**config.mk**
```make
export PLATFORM = ihp-sg13g2
export DESIGN_NAME = sipo_stream
export DESIGN_NICKNAME = d
export VERILOG_FILES = /design/src/rtl/sipo_pkg.sv /design/src/rtl/sipo_out_slot.sv /design/src/rtl/sipo_stream.sv
export SDC_FILE = /design/constraint.sdc
export NUM_CORES = 1
export LEC_CHECK = 0
export ABC_AREA = 1
export BUFFER_PORTS_ARGS = -buffer_cell sg13g2_buf_2
export CORE_MARGIN = 22
export CORE_UTILIZATION = 37
export DETAILED_ROUTE_END_ITERATION = 8
export PLACE_DENSITY = 0.6
export SLEW_MARGIN = 40
export SYNTH_ARGS = -nofsm -noshare
export SYNTH_HDL_FRONTEND = slang
export SYNTH_SLANG_ARGS = --single-unit
```
**constraint.sdc**
```tcl
create_clock -name clk -period 0.8 [get_ports clk]
set_input_delay 0.12 -clock clk [delete_from_list [all_inputs] [get_ports clk]]
set_output_delay 0.12 -clock clk [all_outputs]
set_load 0.1 [all_outputs]
```
**src/rtl/sipo_pkg.sv**
```systemverilog
// sipo_pkg: shared bit-order constants, reset value and counter-width helper for the SIPO deserialiser
package sipo_pkg;
  localparam bit SIPO_MSB_FIRST = 1'b1;
  localparam bit SIPO_LSB_FIRST = 1'b0;
  localparam logic SIPO_RST_BIT = 1'b0;
  function automatic int cnt_w(input int width);
    return $clog2(width);
  endfunction
endpackage

```
**src/rtl/sipo_out_slot.sv**
```systemverilog
// sipo_out_slot: one-entry valid/ready word slot (clk, rst active-low sync, word/word_done/q_ready/clr_ovf in; q/q_valid/overflow out)
module sipo_out_slot
  import sipo_pkg::*;
#(
  parameter int WIDTH = 8
) (
  input  logic             clk,
  input  logic             rst,
  input  logic [WIDTH-1:0] word,
  input  logic             word_done,
  input  logic             q_ready,
  input  logic             clr_ovf,
  output logic [WIDTH-1:0] q,
  output logic             q_valid,
  output logic             overflow
);
  logic [WIDTH-1:0] q_q, q_d;
  logic v_q, v_d, ovf_q, ovf_d, wr, drop;
  always_comb begin
    wr    = word_done && (!v_q || q_ready);
    drop  = word_done && !wr;
    q_d   = wr ? word : q_q;
    v_d   = wr || (v_q && !q_ready);
    ovf_d = drop || (ovf_q && !clr_ovf);
  end
  always_ff @(posedge clk) begin
    if (!rst) begin
      q_q   <= {WIDTH{SIPO_RST_BIT}};
      v_q   <= 1'b0;
      ovf_q <= 1'b0;
    end else begin
      q_q   <= q_d;
      v_q   <= v_d;
      ovf_q <= ovf_d;
    end
  end
  assign q        = q_q;
  assign q_valid  = v_q;
  assign overflow = ovf_q;
endmodule

```
**src/rtl/sipo_stream.sv**
```systemverilog
// sipo_stream: serial-in/parallel-out deserialiser (clk, rst active-low sync, d/d_valid/sof/q_ready/clr_ovf in; q/q_valid/shift_q/bit_cnt/overflow out)
module sipo_stream
  import sipo_pkg::*;
#(
  parameter int WIDTH     = 8,
  parameter bit MSB_FIRST = SIPO_MSB_FIRST,
  localparam int CNT_W    = cnt_w(WIDTH)
) (
  input  logic             clk,
  input  logic             rst,
  input  logic             d,
  input  logic             d_valid,
  input  logic             sof,
  input  logic             q_ready,
  input  logic             clr_ovf,
  output logic [WIDTH-1:0] q,
  output logic             q_valid,
  output logic [WIDTH-1:0] shift_q,
  output logic [CNT_W-1:0] bit_cnt,
  output logic             overflow
);
  logic [WIDTH-1:0] sr_q, sr_d, base;
  logic [CNT_W-1:0] cnt_q, cnt_d;
  logic done;
  always_comb begin
    base  = sof ? {WIDTH{SIPO_RST_BIT}} : sr_q;
    sr_d  = d_valid ? (MSB_FIRST ? {base[WIDTH-2:0], d} : {d, base[WIDTH-1:1]}) : sr_q;
    done  = d_valid && !sof && cnt_q == CNT_W'(WIDTH - 1);
    cnt_d = !d_valid ? cnt_q : sof ? CNT_W'(1) : done ? '0 : cnt_q + 1'b1;
  end
  always_ff @(posedge clk) begin
    if (!rst) begin
      sr_q  <= {WIDTH{SIPO_RST_BIT}};
      cnt_q <= '0;
    end else begin
      sr_q  <= sr_d;
      cnt_q <= cnt_d;
    end
  end
  assign shift_q = sr_q;
  assign bit_cnt = cnt_q;
  sipo_out_slot #(.WIDTH(WIDTH)) u_slot (
    .clk      (clk),
    .rst      (rst),
    .word     (sr_d),
    .word_done(done),
    .q_ready  (q_ready),
    .clr_ovf  (clr_ovf),
    .q        (q),
    .q_valid  (q_valid),
    .overflow (overflow)
  );
endmodule

```
After elaboration in Yosys (flattened, before gate mapping)
Index checks and enable logic that the tools add are counted.
Storage, ports and cells
  register bits after elaboration: 21
Cells by class
  reduce and logical (&&, ||, !) cells: 14
  eq/ne operators: 1
  add/sub/neg operators: 1
  multiplexer cells: 4
Operators by type and width (number)
  8-bit 2-to-1 mux: 1
  7-bit 2-to-1 mux: 1
  1-bit logical AND: 6
  3-bit 2-to-1 mux: 2
  1-bit zero test: 5
  3-bit by 1-bit adder with 3-bit output, second input constant: 1
  3-bit equality test, second input constant: 1
  1-bit logical OR: 3

Depth between registers and ports, before layout
Gate-level depths: netlist of run 1.
  depth after elaboration: 7
  gate-level depth with buffers: 8

Modules after synthesis
A second synthesis of run 1 with hierarchy kept.
Unflattened totals
  cell total of the unflattened synthesis: 125
  area, all modules: 1954.1 um^2
Modules (own cells, without submodules)
  sipo_stream: seq. area each 538.9 um^2, cells an instance 63, area an instance 1041.5 um^2, instances 1
  sipo_out_slot: seq. area each 489.9 um^2, cells an instance 62, area an instance 912.6 um^2, instances 1

Least setup slack after synthesis of run 1
No wires, ideal clock.
  path kind: register to register
  start: register cnt_q[0] (netlist: bit_cnt[0])
  end: register u_slot.q_q[1] (netlist: u_slot.q[1])
  library setup time: 0.121 ns
  path slack: -0.376 ns
  data required time: 0.679 ns
  cell stages (with the launch flop): 7
  data arrival time: 1.055 ns
  cells stage by stage: dfrbpq_1 nand2_1 nor2b_1 nand3_1 nand2_1 nand2_1 nor2b_1
On the way
  word-level cells in the longest chain between the ends: 3
Ends and longest elaborated chain
  start: declaration: RTL line sipo_stream.sv:23  | logic [CNT_W-1:0] cnt_q, cnt_d;
  start signal: assignment: RTL line sipo_stream.sv:37  | cnt_q <= cnt_d;
  3-bit equality test: RTL line sipo_stream.sv:28  | done = d_valid && !sof && cnt_q == CNT_W'(WIDTH - 1);
  1-bit logical AND: RTL line sipo_stream.sv:28
  1-bit logical AND: RTL line sipo_out_slot.sv:20  | wr = word_done && (!v_q || q_ready);
  end signal: assignment: RTL line sipo_out_slot.sv:28  | q_q <= {WIDTH{SIPO_RST_BIT}};
  end signal: assignment: RTL line sipo_out_slot.sv:32  | q_q <= q_d;
  end: declaration: RTL line sipo_out_slot.sv:17  | logic [WIDTH-1:0] q_q, q_d;
Every way passes these cells.
A chain may end at the register's enable or synchronous reset.

Worst setup path in the final report of run 1
  start: register cnt_q[1] (netlist: bit_cnt[1])
  end: register u_slot.q_q[5] (netlist: u_slot.q[5])
Same word-level chain as after synthesis.

==> results of run 1 <==
[repair_timing]
item,in CTS,in global routing
setup endpoints to repair,12,18
setup buffers,4,0
gates resized for setup,12,8
pin swaps,3,1
hold buffers,0,0
[flip-flops by register name (all words and copies together), names as in the netlist]
name	count
shift_q	8
bit_cnt	3
u_slot.q_valid	1
u_slot.q	8
u_slot.overflow	1
[cell usage in the layout, fill, tap and decap left out]
master	instances
buf_2	30
nand2_1	21
tiehi	21
buf_1	17
nor2b_1	14
inv_1	13
dfrbpq_2	12
nor2_1	11
a21oi_1	10
dfrbpq_1	9
nand2_2	5
buf_4	5
nand2b_1	4
buf_8	4
nor2_2	3
nand3_1	3
a22oi_1	2
o21ai_1	2
nor2b_2	1
inv_4	1
nor3_1	1
a21oi_2	1
[cell type report]
type	instances	share of cell area, %
clock inverter	3	0.647
timing repair buffer	51	20.5
multi-input combinational	78	26.8
sequential	21	41.6
clock buffer	5	1.80
inverter	11	2.59
tie	21	6.04
[worst paths after layout]
| kind | from | end | slack [ns] | depth (start not counted) |
|---|---|---|---|---|
| worst max-delay path | bit_cnt[1]$_SDFFE_PN0P_ | u_slot.q[5]$_SDFFE_PN0P_ | -0.04 | 7 |
| worst min-delay path | rst | u_slot.q[7]$_SDFFE_PN0P_ | 0.09 | 3 |
| worst max register to register | bit_cnt[1]$_SDFFE_PN0P_ | u_slot.q[5]$_SDFFE_PN0P_ | -0.04 | 7 |
| worst min register to register | u_slot.q[0]$_SDFFE_PN0P_ | u_slot.q[0]$_SDFFE_PN0P_ | 0.31 | 2 |
[critical path, cell delays in order (launching register included)]
cell and delay (ns):
dfrbpq_2 0.21, nand2_2 0.06, nor2b_2 0.08, nand2_2 0.07, nor2_2 0.09, buf_2 0.11, nand2_1 0.05, nor2b_1 0.07
[power breakdown]
part / switching (uW) / internal, uW
logic: 89.3 / 41.2
clock network: 224 / 136
registers: 5.38 / 1420
total: 319 / 1600
[synth_stat cells (all sizes together)]
cell type,number
a21oi,11
a22oi,2
buf,4
dfrbpq,21
inv,11
nand2,26
nand2b,4
nand3,3
nor2,14
nor2b,15
nor3,1
o21ai,2
tiehi,1
[cell families after synthesis]
logic type,Yosys count
simple gates,63
flops,21
compound gates,15
buf+inv,15
other cells,1
[per-stage QoR]
step	setup WS (ns)	TNS, ns
6_report	-0.0442	-0.244
5_1_grt	-0.109	-0.880
4_1_cts	-0.00387	-0.00928
3_5_place_dp	-0.0692	-0.467
3_3_place_gp	-0.0410	-0.148
2_1_floorplan	-0.167	-1.33
[routing by layer]
metal | up-vias | routed length [microns]
Metal5 | - | 0
Metal4 | 0 | 58
Metal3 | 14 | 1480
Metal2 | 372 | 2220
Metal1 | 502 | -
==> key figures, run 1 <==
Timing
  • Final count of pins violating max slew: 0
  • Worst-margin pin slew: 0.219 ns
  • Worst setup margin: -0.0442 ns
  • RSZ-0062 raised after global routing: true
  • Hold Slack: 0.0944 ns
  • Crit share post-route: 106%
  • Fin. Hold Viols: 0
  • Clock period minus worst slack: 0.844 ns
  • # setup viols final: 8
  • Clock skew after layout: 0.00581 ns
  • Max_slew headroom: 91.3%
  • Peak Freq: 1.18 GHz
  • Max-fanout violation count: 0

Setup path
  • Worst path required time: 0.90 ns
  • CP max FO: 3
  • Setup crit start kind: flop
  • Crit. End Element: flop
  • Critical path type: reg -> reg
  • Critical Path AT: 0.94 ns

Global routing
  • Gr busiest metal: Metal2
  • Global-route track usage on Metal2: 12.2%
  • Number of global-route vias before repair: 941
  • Global-route wire length before repair: 6030 microns
  • Largest net degree at the start of global routing: 9
  • Metal4 GRT Util: 0%
  • Initial antenna violation count: 0
  • Metal3 Resource Use GR: 6.70%
  • Total GRT Usage: 4.54%
  • Remaining global-route overflow: 0

Die
  • Die width: 114 microns
  • Tapcells: 0
  • Num rows: 18
  • I/O pins: 28
  • Initial Util: 38.2%
  • Core Box Area: 4700 sq um
  • DIE AREA: 12900 sq um
  • Die Ht: 114 microns

Finish
  • Multi-input logic area: 677 sq um
  • Layout area overhead: 40.6%
  • Layout cell share with drive strength beyond 1: 32.6%
  • Nets@finish: 196
  • Final instance area: 2520 sq um
  • Diodes inserted: 0
  • Final std cells w/o fill: 190
  • Register area: 1050 sq um
  • Number of fill cells in the layout: 277
  • Final core utilization: 53.7%

Detailed routing
  • Via count: 888
  • DR WL/cell: 19.8 microns
  • First DRT Iteration DRCs: 43
  • DRC: 0
  • Number of iterations in the first detailed-routing pass: 4
  • Routed vias/inst: 4.67
  • ANT nets after route: 0
  • Post-Route WL: 3760 microns

Clock network
  • Cts bufs inserted: 5
  • CTS tree: built
  • Clk buf depth: 2
  • Clock latency on the worst-skew pair: 0.20 ns
  • H-tree Lvls: 2
  • Clk pin slew, worst setup/hold paths: 0.07 ns
  • CTS Sinks: 21
  • Clock root buffer: buf_2

Logic synthesis
  • Yosys cell types: 17
  • Xor and xnor area share after synthesis: 0%
  • Post-Synthesis Cell Area: 1790 sq um
  • Synth top area share: 57.3%
  • Largest area contributor in the netlist: dfrbpq_1
  • Post-synthesis compound-gate area fraction: 7.78%
  • Mean Syn Cell Area: 15.6 sq um
  • Top cells by area, synth: dfrbpq_1, nand2_1, nor2b_1, a21oi_1, nor2_1
  • Largest family of logic cells by synthesized area: simple AND/OR/NAND/NOR gates
  • Post-synthesis simple-gate area fraction: 28.2%
  • Syn Inst Count: 115
  • Post-synthesis sequential area ratio: 57.3%
  • Post-synthesis register bit count: 21
  • Post-synthesis mux area share: 0%
  • Yosys warning count: 1

Place
  • Routability Congestion: 0.488
  • Cells after DPL: 178
  • Port Buffers: 27
  • Post-DP HPWL: 2970 microns
  • Placed cell area: 2320 sq um

Power
  • Power Total: 1920 uW
  • Pleak: 0.149 uW
  • Max IR drop VDD: 0.00493 V
  • Pwr/cell area: 761 nW/um^2

Outcome
  • Failing checks: setup timing
  • Status: complete, but fails checks

Run
  • Maxcap violations: 0

Min path
  • HP Class: in -> reg
(Power assumes the default switching activity.)
==> run 2: changes to the inputs <==
--- a/config.mk
+++ b/config.mk
@@ -10,7 +10,7 @@
 export CORE_MARGIN = 22
 export CORE_UTILIZATION = 37
 export DETAILED_ROUTE_END_ITERATION = 8
-export PLACE_DENSITY = 0.6
+export PLACE_DENSITY = 0.58
 export SLEW_MARGIN = 40
 export SYNTH_ARGS = -nofsm -noshare
 export SYNTH_HDL_FRONTEND = slang
==> constraint.sdc (replaced) <==
create_clock -name clk -period 1 [get_ports clk]
set_input_delay 0.15 -clock clk [delete_from_list [all_inputs] [get_ports clk]]
set_output_delay 0.15 -clock clk [all_outputs]
set_load 0.1 [all_outputs]
==> run 2 against run 1 <==
The run now ends clean. Clock-buffer cell count unchanged. Wire length decreased by 12%. Critical path type is now reg -> out. Sequential power fell by 20%. Sequential share of layout area grew 3.8 points. Cell area is 9.6% lower. First-iteration DRC count down 7.0%. Via count fell by 7.8%. Critical path depth decreased by 5. Highest routed layer unchanged. Critical endpoint is now bit_cnt[0].
==> key figures, run 2 (synthesis results as in run 1) <==
Outcome
  • Status: complete, no violations

Clock network
  • Clk buf depth: 2 (unchanged)
  • CTS Sinks: 21 (unchanged)
  • CTS tree: built
  • Clock root buffer: buf_2
  • Cts bufs inserted: 5 (unchanged)
  • Clock latency on the worst-skew pair: 0.20 ns (about the same)
  • Clk pin slew, worst setup/hold paths: 0.07 ns (about the same)
  • H-tree Lvls: 2 (unchanged)

Setup path
  • Slowest CP cell: buf_2
  • Critical Path AT: 0.75 ns (-0.19 ns)
  • Worst path required time: 0.85 ns (-0.05 ns)
  • Crit path cell chain: buf_1 > buf_2
  • Crit. End Element: primary output
  • CP max stage delay: 0.23 ns (+0.02 ns)
  • Delay-heaviest family, CP: buffers and inverters
  • Buf/Inv on CP: 2 (+1)
  • CP max FO: 4 (+1)
  • Setup crit start kind: flop
  • Critical path type: reg -> out

Finish
  • Most frequent cells in the layout: buf_2, nand2_1, tiehi
  • Diodes inserted: 0 (unchanged)
  • Nets@finish: 181 (-7.7%)
  • Commonest non-fill, non-tap cell in the layout: buf_2
  • Final core utilization: 48.5% (-5.2 points)
  • Layout area overhead: 27.1%
  • Layout cell share with drive strength beyond 1: 24.0% (-8.6 points)

Timing
  • Crit share post-route: 90.0%
  • Final count of pins violating max slew: 0 (unchanged)
  • Clock period minus worst slack: 0.900 ns
  • Max-fanout violation count: 0 (unchanged)
  • Worst-margin pin slew: 0.220 ns (+0.000743 ns)
  • # setup viols final: 0 (-8)
  • Clock skew after layout: 0.00944 ns (+0.00363 ns)
  • RSZ-0062 raised after global routing: false
  • Max_slew headroom: 91.2% (about the same)
  • Fin. Hold Viols: 0 (unchanged)
  • Setup TNS: 0 ns (+0.244 ns)
  • Peak Freq: 1.11 GHz

Die
  • Initial Util: 38.2% (unchanged)
  • Die width: 114 microns (unchanged)
  • Die Ht: 114 microns (unchanged)
  • DIE AREA: 12900 sq um (unchanged)
  • Tapcells: 0 (unchanged)
  • Core Box Area: 4700 sq um (unchanged)
  • I/O pins: 28 (unchanged)
  • Num rows: 18 (unchanged)

Global routing
  • Largest net degree at the start of global routing: 9 (unchanged)
  • Initial antenna violation count: 0 (unchanged)
  • Metal3 Resource Use GR: 6.64% (-0.057 points)
  • Total GRT Usage: 3.92% (-0.62 points)
  • Number of global-route vias before repair: 898 (-4.6%)
  • Global-route track usage on Metal2: 9.37% (-2.8 points)
  • Remaining global-route overflow: 0 (unchanged)
  • Gr busiest metal: Metal2
  • Global-route wire length before repair: 5250 microns (-13%)
  • Metal4 GRT Util: 0% (unchanged)

Power
  • Sw Pwr: 259 uW (-19%)
  • Pwr/cell area: 670 nW/um^2 (-12%)
  • Pleak: 0.155 uW (+3.7%)
  • Combinational share of power: 5.9% (-0.9 points)
  • Sw Ratio: 16.9% (+0.34 points)
  • Seq pwr share: 74.6% (about the same)
  • Clk pwr share: 19.5% (+0.8 points)
  • Max IR drop VDD: 0.00953 V (+93%)
  • Int Pwr: 1270 uW (-21%)

Detailed routing
  • ANT nets after route: 0 (unchanged)
  • Routed vias/inst: 4.68 (+0.14%)
  • DRC: 0 (unchanged)
  • Post-Route WL: 3320 microns (-12%)
  • DR WL/cell: 19.0 microns (-4.2%)
  • Via count: 819 (-7.8%)
  • First DRT Iteration DRCs: 40 (-7.0%)
  • Number of iterations in the first detailed-routing pass: 4 (unchanged)

Place
  • Routability Congestion: 0.473 (-3.1%)
  • Port Buffers: 27 (unchanged)
  • Post-DP HPWL: 2610 microns (-12%)

Run
  • Maxcap violations: 0 (unchanged)

Min path
  • HP Class: in -> reg
[run 2: cell count changes in the layout (fill, tap and decap cells not counted)]
cell and change:
buf_2 +3, nand2_1 +4, dfrbpq_1 +8, buf_1 -9
dfrbpq_2 -8, buf_8 -4, nor2_1 +1, nand2_2 -4
buf_4 -5, a21oi_2 -1, a21oi_1 +1, nor2_2 -1
[run 2: path summary, 6_finish.rpt]
check                              from                         end  slack (ns)  depth (start not counted)
max             bit_cnt[0]$_SDFFE_PN0P_                  bit_cnt[0]         0.1                          2
max reg2reg     bit_cnt[1]$_SDFFE_PN0P_    u_slot.q[6]$_SDFFE_PN0P_         0.1                          6
min                                 rst     bit_cnt[0]$_SDFFE_PN0P_        0.12                          3
min reg2reg  u_slot.overflow$_SDFF_PN0_  u_slot.overflow$_SDFF_PN0_        0.31                          2
[run 2: per-layer routing]
metal   vias to the layer above  part of all wire, %  wire (microns)
Metal1                      469                    -               -
Metal2                      338                   53            1760
Metal3                       12                   45            1510
Metal4                        0                  1.4              47
Metal5                        -                    0               0
[run 2: area by class of cell]
cell class	instances	area, sq um
sequential	21	1040
clock buffer	5	45.4
clock inverter	3	16.3
timing repair buffer	36	312
tie	21	152
multi-input combinational	78	653
fill	311	2420
inverter	11	65.3
[run 2: metrics by stage]
stage	total power, uW	std cells	hold slack, ns	setup WS (ns)	area, sq um
finish	1530	175	0.123	0.0999	2280
detailed placement	1250	164	0.300	0.0794	2190
CTS	1540	172	0.106	0.0471	2250
floorplan	1230	135	0.248	0.0125	1950
global route	1590	175	0.105	0.00715	2280
global placement	1250	164	0.294	0.0930	2190
[run 2: power groups by stage]
stage	Combinational, uW	Clock [uW]	Sequential [uW]
floorplan	38.1	0	1190
global placement	83.8	0	1160
detailed placement	84.4	0	1160
CTS	84.5	316	1140
global route	99.9	350	1140
finish	90.2	298	1140
[run 2: tightest hold or removal path: cells and delay by family]
| kind | cells | cell delay (ns) |
|---|---|---|
| AO/OA/AOI/OAI | 2 | 0.07 |
| buffers and inverters | 1 | 0.07 |
[run 2: repair_timing]
| action | 4_1_cts | 5_1_grt |
|---|---|---|
| setup endpoints to repair | 0 | 8 |
| hold buffers | 0 | 0 |
| resized for setup | 0 | 3 |
| setup buffers | 0 | 3 |
| hold endpoints to repair | 0 | 0 |
==> run 3: changes to the inputs <==
--- a/config.mk
+++ b/config.mk
@@ -7,10 +7,10 @@
 export LEC_CHECK = 0
 export ABC_AREA = 1
 export BUFFER_PORTS_ARGS = -buffer_cell sg13g2_buf_2
-export CORE_MARGIN = 22
-export CORE_UTILIZATION = 37
+export CORE_AREA = 30 30 93 96
 export DETAILED_ROUTE_END_ITERATION = 8
-export PLACE_DENSITY = 0.58
+export DIE_AREA = 0 0 123 126
+export PLACE_DENSITY = 0.7
 export SLEW_MARGIN = 40
 export SYNTH_ARGS = -nofsm -noshare
 export SYNTH_HDL_FRONTEND = slang
==> run 3 against run 2 <==
Wire length increased by 5.6%. Largest cell class unchanged. Non-clock buffer count is 1 lower. Clock skew shrank 0.0018 ns. Sequential power about the same.
==> key figures, run 3 (synthesis results as in run 1) <==
Place
  • Post-DP HPWL: 2940 microns (+12%)
  • Place WS: 0.0496 ns (-0.0297 ns)
  • Port Buffers: 27 (unchanged)
  • Cells after DPL: 165 (+0.61%)
  • Routability Congestion: 0.492 (+4.0%)

Clock network
  • Hold buffer count at cts: 0 (unchanged)
  • Cts bufs inserted: 5 (unchanged)
  • CTS tree: built
  • Clock latency on the worst-skew pair: 0.20 ns (about the same)
  • Clk pin slew, worst setup/hold paths: 0.07 ns (about the same)
  • H-tree Lvls: 2 (unchanged)
  • CTS Sinks: 21 (unchanged)
  • Clock root buffer: buf_2
  • Clk buf depth: 2 (unchanged)

Die
  • Core Box Area: 4010 sq um (-15%)
  • Die Ht: 126 microns (+11%)
  • I/O pins: 28 (unchanged)
  • Tapcells: 0 (unchanged)
  • Initial Util: 44.8% (+6.6 points)
  • Num rows: 17 (-1)
  • Die width: 123 microns (+8.2%)
  • DIE AREA: 15500 sq um (+20%)

Setup path
  • CP max stage delay: 0.22 ns (about the same)
  • Setup crit start kind: flop
  • Crit. End Element: flop
  • Slowest CP cell: dfrbpq_2
  • Worst path required time: 1.09 ns (+0.24 ns)
  • Delay-heaviest family, CP: simple AND/OR/NAND/NOR gates
  • Critical path type: reg -> reg
  • Buf/Inv on CP: 0 (-2)
  • Crit path cell chain: nand2_1 > nor2b_2 > nand2_1 > nor2_2 > nand2_1 > nor2b_1
  • R2R setup slack: 0.07 ns (-0.03 ns)
  • Critical Path AT: 1.02 ns (+0.27 ns)
  • CP most frequent cell: nand2_1
  • CP max FO: 8 (+4)

Detailed routing
  • DRC: 0 (unchanged)
  • WL Metal4: 11 microns (-77%)
  • Routed vias/inst: 4.53 (-3.2%)
  • Number of iterations in the first detailed-routing pass: 4 (unchanged)
  • DR WL/cell: 20.1 microns (+6.2%)
  • ANT nets after route: 0 (unchanged)
  • Via count: 788 (-3.8%)
  • First DRT Iteration DRCs: 41 (+2.5%)
  • Metal3 wire len: 1430 microns (-4.9%)
  • Routed length on Metal2: 2060 microns (+17%)
  • Post-Route WL: 3500 microns (+5.6%)

Finish
  • Final std cells w/o fill: 174 (-0.57%)
  • Layout cell share with drive strength beyond 1: 23.6% (-0.44 points)
  • Final core utilization: 56.6% (+8.1 points)
  • Nets@finish: 180 (-0.55%)
  • Most frequent cells in the layout: buf_2, nand2_1, tiehi
  • Number of fill cells in the layout: 255 (-18%)
  • Layout area overhead: 26.5%
  • Diodes inserted: 0 (unchanged)
  • Commonest non-fill, non-tap cell in the layout: buf_2

Power
  • Int Pwr: 1270 uW (about the same)
  • Combinational share of power: 5.9% (about the same)
  • Seq pwr share: 75.2% (+0.6 points)
  • Pwr/cell area: 669 nW/um^2 (-0.12%)
  • Pleak: 0.113 uW (-27%)
  • Sw Ratio: 16.4% (-0.50 points)
  • Sw Pwr: 250 uW (-3.5%)
  • Max IR drop VDD: 0.00280 V (-71%)
  • Clk pwr share: 19.0% (-0.5 points)

Global routing
  • Global-route wire length before repair: 5390 microns (+2.7%)
  • Remaining global-route overflow: 0 (unchanged)
  • Total GRT Usage: 3.28% (-0.64 points)
  • Largest net degree at the start of global routing: 9 (unchanged)
  • Initial antenna violation count: 0 (unchanged)
  • Number of global-route vias before repair: 838 (-6.7%)

Timing
  • Crit share post-route: 93.0% (+3.0 points)
  • Setup TNS: 0 ns (unchanged)
  • Final count of pins violating max slew: 0 (unchanged)
  • Max-fanout violation count: 0 (unchanged)
  • Max_slew headroom: 91.0% (-0.27 points)
  • Peak Freq: 1.07 GHz (-3.3%)
  • RSZ-0062 raised after global routing: false
  • # setup viols final: 0 (unchanged)
  • Worst-margin pin slew: 0.226 ns (+0.00669 ns)
  • Clock skew after layout: 0.00767 ns (-0.00176 ns)
  • Worst setup margin: 0.0696 ns (-0.0303 ns)
  • Fin. Hold Viols: 0 (unchanged)
  • Clock period minus worst slack: 0.930 ns (+0.0303 ns)

Run
  • Maxcap violations: 0 (unchanged)

Outcome
  • Status: complete, no violations

Min path
  • HP Class: in -> reg
==> run 3: worst paths after layout <==
path	startpoint	end	cells after the start
setup / recovery	bit_cnt[1]$_SDFFE_PN0P_	u_slot.q[2]$_SDFFE_PN0P_	6
hold reg to reg	u_slot.overflow$_SDFF_PN0_	u_slot.overflow$_SDFF_PN0_	2
hold / removal	rst	bit_cnt[0]$_SDFFE_PN0P_	3
setup reg to reg	bit_cnt[1]$_SDFFE_PN0P_	u_slot.q[2]$_SDFFE_PN0P_	6
==> run 3: layout make-up <==
type	count	area, sq um	area share, %
Sequential cell	21	1040	45.6
Tie cell	21	152	6.71
Clock inverter	3	16.3	0.719
Clock buffer	5	45.4	2.00
Inverter	11	65.3	2.88
Timing Repair Buffer	35	305	13.4
Multi-Input combinational cell	78	650	28.6
==> run 3: power groups by stage <==
stage          registers [uW]  clock network, uW  logic [uW]
3_3_place_gp             1160                  0        83.7
5_1_grt                  1140                323        96.6
3_5_place_dp             1160                  0        84.8
2_1_floorplan            1190                  0        38.1
6_report                 1140                288        89.3
4_1_cts                  1140                300        84.9
==> run 3: timing repair <==
action / in CTS / in global routing
endpoints found under the setup margin: 0 / 7
setup buffers: 0 / 1
gates resized for setup: 0 / 2
==> run 3: worst reg2reg max path, delay by kind of cell (launching register included) <==
family | cells | stage delay (ns)
simple gates | 6 | 0.59
flops | 1 | 0.22
==> run 3: layer usage <==
layer,GRT usage (%),part of all wire (%)
Metal3,4.75,41
Metal4,0,0.31
Metal2,8.90,59
Metal5,0,0
==> run 3: through the flow <==
stage | total power [uW] | instance area [sq um] | hold WS [ns]
2_1_floorplan | 1230 | 1950 | 0.248
3_5_place_dp | 1250 | 2200 | 0.304
6_report | 1520 | 2270 | 0.129
4_1_cts | 1530 | 2260 | 0.120
5_1_grt | 1560 | 2270 | 0.118
3_3_place_gp | 1250 | 2200 | 0.294
